File: src/rtl/uart_rx_ctrl_if.sv
// Byte-side handshake of the UART receiver: one-entry valid/ready output plus
// the error and overrun event pulses.
interface uart_rx_ctrl_if;
   logic [7:0] rx_data;
   logic       rx_valid;
   logic       rx_ready;
   logic       rx_err;
   logic       rx_overrun;

   modport master (
      output rx_data, rx_valid, rx_err, rx_overrun,
      input  rx_ready
   );

   modport slave (
      input  rx_data, rx_valid, rx_err, rx_overrun,
      output rx_ready
   );
endinterface

File: src/rtl/uart_rx_ctrl.sv
// 8N1 UART receiver: mid-bit sampling off a half-period start check, with a
// one-entry holding register on the byte output.
module uart_rx_ctrl #(
   parameter int BIT_TMR_MAX = 10416,
   parameter int HALF_MAX    = BIT_TMR_MAX / 2
) (
   input  logic             CLK,
   input  logic             RST,
   input  logic             UART_RX,
   uart_rx_ctrl_if.master   rx
);

   localparam logic [13:0] BIT_LAST  = 14'(BIT_TMR_MAX);
   localparam logic [13:0] HALF_LAST = 14'(HALF_MAX);

   typedef enum logic [2:0] {
      S_IDLE  = 3'd0,
      S_START = 3'd1,
      S_DATA  = 3'd2,
      S_STOP  = 3'd3,
      S_BREAK = 3'd4
   } state_t;

   state_t      state_q, state_d;
   logic [1:0]  sync_q, sync_d;
   logic [13:0] tmr_q, tmr_d;
   logic [2:0]  idx_q, idx_d;
   logic [7:0]  shreg_q, shreg_d;
   logic [7:0]  data_q, data_d;
   logic        valid_q, valid_d;
   logic        err_q, err_d;
   logic        ovr_q, ovr_d;

   logic rx_s;
   logic deliver;
   logic accept;

   assign rx_s   = sync_q[1];
   assign accept = valid_q & rx.rx_ready;

   always_comb begin
      sync_d   = {sync_q[0], UART_RX};
      state_d  = state_q;
      tmr_d    = tmr_q + 14'd1;
      idx_d    = idx_q;
      shreg_d  = shreg_q;
      err_d    = 1'b0;
      deliver  = 1'b0;

      case (state_q)
         S_IDLE: begin
            if (!rx_s) begin
               state_d = S_START;
               tmr_d   = '0;
            end
         end
         S_START: begin
            if (tmr_q == HALF_LAST) begin
               tmr_d   = '0;
               idx_d   = '0;
               state_d = rx_s ? S_IDLE : S_DATA;
            end
         end
         S_DATA: begin
            if (tmr_q == BIT_LAST) begin
               tmr_d          = '0;
               shreg_d[idx_q] = rx_s;
               idx_d          = idx_q + 3'd1;
               if (idx_q == 3'd7) state_d = S_STOP;
            end
         end
         S_STOP: begin
            if (tmr_q == BIT_LAST) begin
               tmr_d = '0;
               if (rx_s) begin
                  deliver = 1'b1;
                  state_d = S_IDLE;
               end else begin
                  err_d   = 1'b1;
                  state_d = S_BREAK;
               end
            end
         end
         S_BREAK: begin
            // A line stuck low must go high before another start is honoured.
            if (rx_s) begin
               state_d = S_IDLE;
               tmr_d   = '0;
            end
         end
         default: begin
            state_d = S_IDLE;
            tmr_d   = '0;
         end
      endcase
   end

   always_comb begin
      data_d  = data_q;
      valid_d = valid_q;
      ovr_d   = 1'b0;
      if (deliver) begin
         if (!valid_q || accept) begin
            data_d  = shreg_q;
            valid_d = 1'b1;
         end else begin
            ovr_d = 1'b1;
         end
      end else if (accept) begin
         valid_d = 1'b0;
      end
   end

   always_ff @(posedge CLK) begin
      if (RST) begin
         sync_q  <= 2'b11;
         state_q <= S_IDLE;
         tmr_q   <= '0;
         idx_q   <= '0;
         shreg_q <= '0;
         data_q  <= '0;
         valid_q <= 1'b0;
         err_q   <= 1'b0;
         ovr_q   <= 1'b0;
      end else begin
         sync_q  <= sync_d;
         state_q <= state_d;
         tmr_q   <= tmr_d;
         idx_q   <= idx_d;
         shreg_q <= shreg_d;
         data_q  <= data_d;
         valid_q <= valid_d;
         err_q   <= err_d;
         ovr_q   <= ovr_d;
      end
   end

   assign rx.rx_data    = data_q;
   assign rx.rx_valid   = valid_q;
   assign rx.rx_err     = err_q;
   assign rx.rx_overrun = ovr_q;

endmodule
File: src/flat_wrapper.sv
// flat-port wrapper written by rule: the top's interface ports become plain ports
module uart_rx_ctrl_flat 
#(
   parameter int BIT_TMR_MAX = 10416,
   parameter int HALF_MAX    = BIT_TMR_MAX / 2
)
  (CLK, RST, UART_RX, rx_rx_data, rx_rx_valid, rx_rx_err, rx_rx_overrun, rx_rx_ready);
  uart_rx_ctrl_if rx_i ();
  input  logic CLK;
  input  logic RST;
  input  logic UART_RX;
  output wire logic [$bits(rx_i.rx_data)-1:0] rx_rx_data;
  output wire logic [$bits(rx_i.rx_valid)-1:0] rx_rx_valid;
  output wire logic [$bits(rx_i.rx_err)-1:0] rx_rx_err;
  output wire logic [$bits(rx_i.rx_overrun)-1:0] rx_rx_overrun;
  input wire logic [$bits(rx_i.rx_ready)-1:0] rx_rx_ready;
  assign rx_rx_data = rx_i.rx_data;
  assign rx_rx_valid = rx_i.rx_valid;
  assign rx_rx_err = rx_i.rx_err;
  assign rx_rx_overrun = rx_i.rx_overrun;
  assign rx_i.rx_ready = rx_rx_ready;
  uart_rx_ctrl #(.BIT_TMR_MAX(BIT_TMR_MAX), .HALF_MAX(HALF_MAX)) u_core (.CLK(CLK), .RST(RST), .UART_RX(UART_RX), .rx(rx_i));
endmodule
File: config.mk
export PLATFORM = ihp-sg13g2
export DESIGN_NAME = uart_rx_ctrl_flat
export DESIGN_NICKNAME = d
export VERILOG_FILES = /design/src/rtl/uart_rx_ctrl_if.sv /design/src/rtl/uart_rx_ctrl.sv /design/src/flat_wrapper.sv
export SDC_FILE = /design/constraint.sdc
export NUM_CORES = 1
export LEC_CHECK = 0
export ABC_AREA = 1
export BUFFER_PORTS_ARGS = -buffer_cell sg13g2_buf_2
export CAP_MARGIN = 40
export CELL_PAD_IN_SITES_DETAIL_PLACEMENT = 1
export CELL_PAD_IN_SITES_GLOBAL_PLACEMENT = 1
export CORE_MARGIN = 18
export CORE_UTILIZATION = 43
export DETAILED_ROUTE_END_ITERATION = 8
export GPL_ROUTABILITY_DRIVEN = 0
export PLACE_DENSITY_LB_ADDON = 0.1
export SLEW_MARGIN = 20
export SYNTH_ARGS = -nofsm -noshare
export SYNTH_HDL_FRONTEND = slang
export SYNTH_SLANG_ARGS = --single-unit
export TNS_END_PERCENT = 50
File: constraint.sdc
create_clock -name CLK -period 1.2 [get_ports CLK]
set_input_delay 0.06 -clock CLK [delete_from_list [all_inputs] [get_ports CLK]]
set_output_delay 0.06 -clock CLK [all_outputs]
set_load 0.02 [all_outputs]
**Word-level counts from Yosys, hierarchy flattened**

Cells that the tools add are included.
W data, S select, Z words.

- Flip-flop bits (word level): 41
- Word-level logic and storage cells: 73

- Add/subtract/negate cells: 2
- Magnitude comparators: 2
- Eq/ne operators: 14
- Muxes and demuxes: 28
- Bitwise operators: 4
- Reductions and logical operators: 14

Operator list:

| cell | number |
|---|---|
| $mux W14 | 4 |
| $pmux W14 S4 | 1 |
| $mux W3 | 9 |
| $pmux W3 S5 | 1 |
| $add A14 B1 Y14 const B | 1 |
| $eq A14 B13 Y1 const B | 1 |
| $eq A14 B14 Y1 const B | 1 |
| $ne A2 B1 Y1 const B | 5 |
| $mux W1 | 9 |
| $bwmux W8 | 1 |
| $eq A3 B2 Y1 const B | 2 |
| $eq A3 B3 Y1 const B | 2 |
| $pmux W3 S2 | 1 |
| $reduce_and A2 Y1 | 3 |
| $reduce_and A6 Y1 | 1 |
| $lt A3 B4 Y1 const B | 1 |
| $ne A2 B2 Y1 const B | 2 |
| $reduce_bool A2 Y1 | 2 |
| $reduce_or A2 Y1 | 2 |
| $add A3 B1 Y3 const B | 1 |
| $demux W1 S3 | 1 |
| $eq A3 B1 Y1 const B | 1 |
| $ge A3 B1 Y1 const B | 1 |
| $logic_not A3 Y1 | 1 |
| 8 further kinds | 10 |

**Logic depth before layout (Yosys ltp)**

Gate-level depths: netlist of run 1.

- Word-level depth: 5
- Gate-level depth with buffers: 11
- Depth with buffers taken out: 11

**Worst setup path before layout of run 1**

OpenSTA, ideal clock, no wires.

- Kind: reg2reg
- From: reg u_core.tmr_q[0]
- To: reg u_core.tmr_q[12]
- Arrival time: 1057 ps
- Data required time: 1080 ps
- Path slack: 23 ps
- Cell stages (with the launch flop): 8
- Buffers on the path: 0
- Cell sequence: dfrbpq_1 nand3_1 nor3_2 nand4_1 nor3_2 nand2_2 xor2_1 nor2_2

- Longest elaborated chain between the ends: 3

Ends and longest elaborated chain:

| element | RTL line | RTL |
|---|---|---|
| start: declaration | uart_rx_ctrl.sv:26 | `logic [13:0] tmr_q, tmr_d;` |
| start signal: assignment | uart_rx_ctrl.sv:128 | `tmr_q <= tmr_d;` |
| $add A14 B1 Y14 (tied with other cells) | uart_rx_ctrl.sv:44 | `tmr_d = tmr_q + 14'd1;` |
| $mux W14, on equally long branches | -- |  |
| $pmux W14 S4 * | uart_rx_ctrl.sv:50 | `case (state_q)` |

Every way passes the cells marked *; elsewhere a longest branch is shown, timed or not.
A chain may end at the register's enable or synchronous reset.

**Worst setup path in the final report of run 1**

Ends and elaborated chain as after synthesis.

==> results of run 1 <==
[cells by family (layout without fill, tap and decap cells)]
kind of cell,Yosys count,after routing,share of synthesized area [%]
other,1,41,0.1959
xor gates and xnor gates,7,7,2.742
and+or+nand+nor,107,107,24.98
DFF,41,41,54.21
buffers and inverters,38,120,6.219
AOI/OAI and AO/OA,46,46,11.66
[state kept, by name, indices dropped and copies added, names as in the netlist]
signal,cells
u_core.sync_q,2
u_core.shreg_q,8
u_core.rx.rx_data,8
u_core.tmr_q,14
u_core.rx.rx_overrun,1
u_core.idx_q,3
u_core.rx.rx_valid,1
u_core.state_q,3
u_core.rx.rx_err,1
[cell usage in the layout, fill, tap and decap left out]
cell type / instances
buf_2: 19
nand2b_1: 4
a21oi_1: 26
buf_1: 48
xnor2_1: 6
nand3b_1: 1
nand3_1: 12
a21oi_2: 1
nor2b_1: 1
inv_1: 40
a21o_2: 1
o21ai_1: 15
nor2_1: 31
tiehi: 41
nand4_1: 5
nand2_2: 6
and2_1: 2
a21o_1: 3
nor3_2: 6
nor3_1: 10
dfrbpq_1: 41
dlygate4sd3_1: 1
inv_2: 2
buf_4: 9
xor2_1: 1
buf_8: 1
nand2_1: 16
nor4_1: 2
nor2_2: 7
nor2b_2: 4
[area by class of cell]
| class | count | area (µm²) |
|---|---|---|
| clock inverter | 7 | 38.10 |
| clock buffer | 9 | 130.6 |
| inverter | 35 | 194.1 |
| tie | 41 | 297.6 |
| sequential | 41 | 2009 |
| fill | 615 | 3607 |
| timing repair buffer | 69 | 560.7 |
| multi-input combinational | 160 | 1524 |
[layer usage]
layer   up-vias  part of all wire [%]  global-route usage (%)
Metal1     1019                     -                       -
Metal2      798                    55                   16.32
Metal3       22                    43                   10.17
Metal4        0                   2.3                       0
Metal5        -                     0                       0
[worst min-delay path by stage]
| stage | slack [ns] | cells after the start | endpoint | start |
|---|---|---|---|---|
| 2_1_floorplan | 0.11 | 1 | u_core.idx_q[0]$_SDFFE_PP0P_ | RST |
| 4_1_cts | 0.02 | 2 | u_core.rx.rx_valid$_SDFFE_PP0P_ | RST |
| 6_report | 0.02 | 2 | u_core.shreg_q[0]$_SDFFE_PP0P_ | RST |
| 3_3_place_gp | 0.22 | 2 | u_core.sync_q[0]$_SDFF_PP1_ | UART_RX |
| 5_1_grt | 0.01 | 2 | u_core.rx.rx_valid$_SDFFE_PP0P_ | RST |
| 3_5_place_dp | 0.23 | 2 | u_core.sync_q[0]$_SDFF_PP1_ | UART_RX |
[what timing repair did]
item                                    4_1_cts  5_1_grt
setup buffers                                 0       10
pin swaps                                     2        9
endpoints found under the setup margin       31       34
endpoints found under the hold margin         1        0
resized for setup                             8       11
hold buffers                                  1        0
[where the power goes]
group	internal, mW	switching, mW	total (mW)
Sequential	1.95	0.0499	2.00
Clock	0.293	0.317	0.610
Combinational	0.267	0.458	0.725
Total	2.51	0.826	3.33
[worst reg2reg max path: stages, from the launching register on]
cell	delay, ns
dfrbpq_1	0.19
buf_2	0.08
nand3_1	0.14
nor3_2	0.15
nand4_1	0.19
nor3_2	0.21
nand2_2	0.09
xor2_1	0.12
nor2_2	0.05
==> results_dict.tcl, run 1 <==
set metrics [dict create \
    yosysMostFrequentCell "dfrbpq_1" \
    fmax_mhz 752.4 \
    r2r-end "u_core.tmr_q[12]$_SDFF_PP0_" \
    final_cell_count_no_fill 362 \
    grt_pass1_wl_mm 11.56 \
    cp.buffers_inverters 1 \
    placed_cell_area_um2 4425 \
    synth_top_cells_by_count "dfrbpq_1, nor2_1, inv_1" \
    slowest_stage "nor3_2" \
    syn_avg_cell_area_um2 15.44 \
    ir_drop_mv 5.615 \
    min_path_type "primary input to register" \
    avgViaCountPerCell 5.080 \
    numCtsBuffers 9 \
    route.metal3.wl_mm 3.033 \
    cp.arrival_ns 1.44 \
    grtUsageTotal_pct 6.446 \
    cp_cell_sequence "buf_2 -> nand3_1 -> nor3_2 -> nand4_1 -> nor3_2 -> nand2_2 -> xor2_1 -> nor2_2" \
    start_util_pct 44.31 \
    cts_tree "built" \
    slew_violations 0 \
    dr_wl_metal4_um 164 \
    antenna_found_initial 0 \
    syn_to_final_growth_pct 28.31 \
    synth.distinct_cells 25 \
    synthCells 240 \
    final_nets 361 \
    dp_worst_setup_slack_ns -0.1099 \
    port_buffers 14 \
    worstRegToRegCells 8 \
    drv.max_cap_violation_count 0 \
    ys_seq_area_share_pct 54.21 \
    cp_slowest_stage_delay_ns 0.21 \
    synth.largest_area_cell "dfrbpq_1" \
    dp_cells 335 \
    wire_per_inst_um 19.64 \
    ios 15 \
    final_area_um2 4754 \
    period_needed_ns 1.329 \
    drive_gt1_share_pct 15.47 \
    synth_top_area_share_pct 54.21 \
    powerDensity_nw_per_um2 700.8 \
    clkTransAtPathRegs_ns 0.05 \
    finalCritPeriodShare_pct 110.8 \
    clockBufferDepth 2 \
    worst_pin_slew_ns 0.1928 \
    utilization_pct 56.86 \
    overflow 0 \
    cp_num_cells 8 \
    worst_hold_slack_ns 0.02285 \
    clock-sinks 41 \
    dieArea_um2 16600 \
    vias 1839 \
    ant_nets 0 \
    synth_area_um2 3705 \
    required_ns 1.31 \
    path_common_cell "nor3_2" \
    netlist_top_cells_area "dfrbpq_1, nor2_1, a21oi_1" \
    worstSkewPairLatency_ns 0.23 \
    hold_viol 0 \
    num_rows 24 \
    dr.pass1.iters 4 \
    status "finished with violations" \
    synth-seq-cells 41 \
    dp_hpwl_mm 5.424 \
    finalSetupViolations 28 \
    cp_top_family "simple AND/OR/NAND/NOR gates" \
    coreArea_um2 8361 \
    grt_pass1_vias 1961 \
    reg2reg_setup_slack_ns -0.13 \
    grt_max_degree 9 \
    cp_max_fo 4 \
    fp.dieW_um 128.8 \
    startpoint "u_core.tmr_q[0]$_SDFF_PP0_" \
    antenna_cells 0 \
    violations "setup timing" \
    crit_path_end "u_core.tmr_q[12]$_SDFF_PP0_" \
    r2r-start "u_core.tmr_q[0]$_SDFF_PP0_" \
    setup_ws_ns -0.1291 \
    tns_ns -1.321 \
    ys_warn_count 1 \
    synth_flop_cell "dfrbpq_1" \
    start_kind "register" \
    power.leakage_nw 202.7 \
    slew_headroom_pct 92.31 \
    power.total_mw 3.332 \
    drt_drc_violations_left 0 \
    h-tree-depth 3 \
    root_buffer "buf_4" \
    die_y_um 128.8 \
    drt-metal2-wl_mm 3.914 \
    crit_type "register to register" \
    drv_fanout 0 \
    endpoint_kind "register" \
    rsz0062_at_grt "yes" \
    drtIter0Drc 73 \
    clock_skew_ns 0.005327 \
    n_tap_cell 0 \
    routed_wl_mm 7.111 \
]
Power figures use the tool's default switching activity.
==> run 2: changes to the inputs <==
--- a/config.mk
+++ b/config.mk
@@ -15,6 +15,7 @@
 export DETAILED_ROUTE_END_ITERATION = 8
 export GPL_ROUTABILITY_DRIVEN = 0
 export PLACE_DENSITY_LB_ADDON = 0.1
+export RECOVER_POWER = 50
 export SLEW_MARGIN = 20
 export SYNTH_ARGS = -nofsm -noshare
 export SYNTH_HDL_FRONTEND = slang
==> results_dict.tcl, run 2 (synthesis gave the netlist of run 1 again) <==
set metrics [dict create \
    root_buffer "buf_4" \
    clock_skew_ns 0.005328 \
    fmax_mhz 752.4 \
    dp_cells 335 \
    min_path_cells 3 \
    ios 15 \
    worstSkewPairLatency_ns 0.23 \
    grt_pass1_vias 1961 \
    worst_hold_slack_ns 0.06656 \
    dieArea_um2 16600 \
    slew_headroom_pct 92.31 \
    drt-metal2-wl_mm 3.957 \
    numCtsBuffers 9 \
    dr.pass1.iters 4 \
    n_tap_cell 0 \
    wire_per_inst_um 19.65 \
    overflow 0 \
    dp_worst_setup_slack_ns -0.1099 \
    start_kind "register" \
    final_area_um2 4739 \
    hold_end "u_core.rx.rx_overrun$_SDFF_PP0_" \
    required_ns 1.31 \
    rsz0062_at_grt "yes" \
    cp.arrival_ns 1.44 \
    clockBufferDepth 2 \
    coreArea_um2 8361 \
    placed_cell_area_um2 4425 \
    r2r-start "u_core.tmr_q[0]$_SDFF_PP0_" \
    drive_gt1_share_pct 13.26 \
    final_nets 361 \
    port_buffers 14 \
    endpoint_kind "register" \
    num_rows 24 \
    cts_tree "built" \
    min_path_type "primary input to register" \
    power.leakage_nw 203.3 \
    clkTransAtPathRegs_ns 0.05 \
    drv.max_cap_violation_count 0 \
    drt_drc_violations_left 0 \
    slew_violations 0 \
    h-tree-depth 3 \
    crit_type "register to register" \
    ant_nets 0 \
    vias 1828 \
    worst_pin_slew_ns 0.1929 \
    ir_drop_mv 5.623 \
    routed_wl_mm 7.114 \
    grtUsageTotal_pct 6.446 \
    cp_max_fo 4 \
    fp.dieW_um 128.8 \
    antenna_cells 0 \
    final_cell_count_no_fill 362 \
    grt_max_degree 9 \
    grt_pass1_wl_mm 11.56 \
    worstRegToRegCells 8 \
    finalSetupViolations 28 \
    reg2reg_setup_slack_ns -0.13 \
    dp_hpwl_mm 5.424 \
    top_register "u_core.tmr_q" \
    status "finished with violations" \
    powerDensity_nw_per_um2 703.3 \
    largest_register_ffs 14 \
    drtIter0Drc 95 \
    mostFrequentLayoutCell "buf_1" \
    avgViaCountPerCell 5.050 \
    drv_fanout 0 \
    setup_ws_ns -0.1291 \
    start_util_pct 44.31 \
    final_cell_mix "buf_1, dfrbpq_1, tiehi" \
    antenna_found_initial 0 \
    hold_path.startpoint "rx_rx_ready" \
    period_needed_ns 1.329 \
    dr_wl_metal4_um 139 \
    syn_to_final_growth_pct 27.91 \
    hold_viol 0 \
    r2r-end "u_core.tmr_q[12]$_SDFF_PP0_" \
    utilization_pct 56.68 \
    finalCritPeriodShare_pct 110.8 \
    clock-sinks 41 \
    violations "setup timing" \
    die_y_um 128.8 \
    route.metal3.wl_mm 3.016 \
]
[run 2: changes by cell type in the layout (fill, tap and decap cells not counted)]
cell   change
buf_1      +8
buf_2      -8
[run 2: critical path, stage by stage, from the launching register on]
cell and delay (ns):
dfrbpq_1 0.19, buf_2 0.08, nand3_1 0.14, nor3_2 0.15, nand4_1 0.19, nor3_2 0.21
nand2_2 0.09, xor2_1 0.12, nor2_2 0.05
[run 2: worst max-delay path by stage]
stage | startpoint | to | slack (ns) | cells after the start
after floorplan | u_core.tmr_q[0]$_SDFF_PP0_ | u_core.tmr_q[12]$_SDFF_PP0_ | 0.02 | 7
after global placement | u_core.tmr_q[0]$_SDFF_PP0_ | u_core.shreg_q[6]$_SDFFE_PP0P_ | -0.06 | 9
after detailed placement | u_core.tmr_q[4]$_SDFF_PP0_ | u_core.rx.rx_data[3]$_SDFFE_PP0P_ | -0.11 | 10
after CTS | u_core.tmr_q[0]$_SDFF_PP0_ | u_core.rx.rx_data[3]$_SDFFE_PP0P_ | -0.09 | 10
after global routing | u_core.tmr_q[1]$_SDFF_PP0_ | u_core.tmr_q[12]$_SDFF_PP0_ | -0.27 | 8
final | u_core.tmr_q[0]$_SDFF_PP0_ | u_core.tmr_q[12]$_SDFF_PP0_ | -0.13 | 8
[run 2: repair_timing]
item | in CTS | in global routing
setup buffers | 0 | 10
resized for setup | 8 | 11
endpoints found under the hold margin | 1 | 0
pin swaps | 2 | 9
setup endpoints to repair | 31 | 34
cloned | 0 | 0
hold buffers | 1 | 0
[run 2: stage by stage]
stage | power, mW | TNS (ns)
floorplan | 2.425 | 0
global placement | 2.659 | -0.7456
detailed placement | 2.693 | -1.776
CTS | 3.319 | -1.432
global route | 3.521 | -5.852
finish | 3.333 | -1.425
[run 2: power breakdown]
part	switching, mW	internal, mW
clock	0.320	0.293
sequential	0.0499	1.95
combinational	0.458	0.266
total	0.828	2.50
[run 2: cell type report]
cell class / instances / area, µm²
fill: 616 / 3622
sequential: 41 / 2009
multi-input combinational: 160 / 1524
timing repair buffer: 69 / 546.1
tie: 41 / 297.6
inverter: 35 / 194.1
clock buffer: 9 / 130.6
clock inverter: 7 / 38.10
[run 2: per-layer routing]
| metal | part of all wire, % | global-route usage (%) | vias to the layer above |
|---|---|---|---|
| Metal5 | 0 | 0 | - |
| Metal4 | 2.0 | 0 | 0 |
| Metal3 | 42 | 10.17 | 18 |
| Metal2 | 56 | 16.32 | 793 |
| Metal1 | - | - | 1017 |
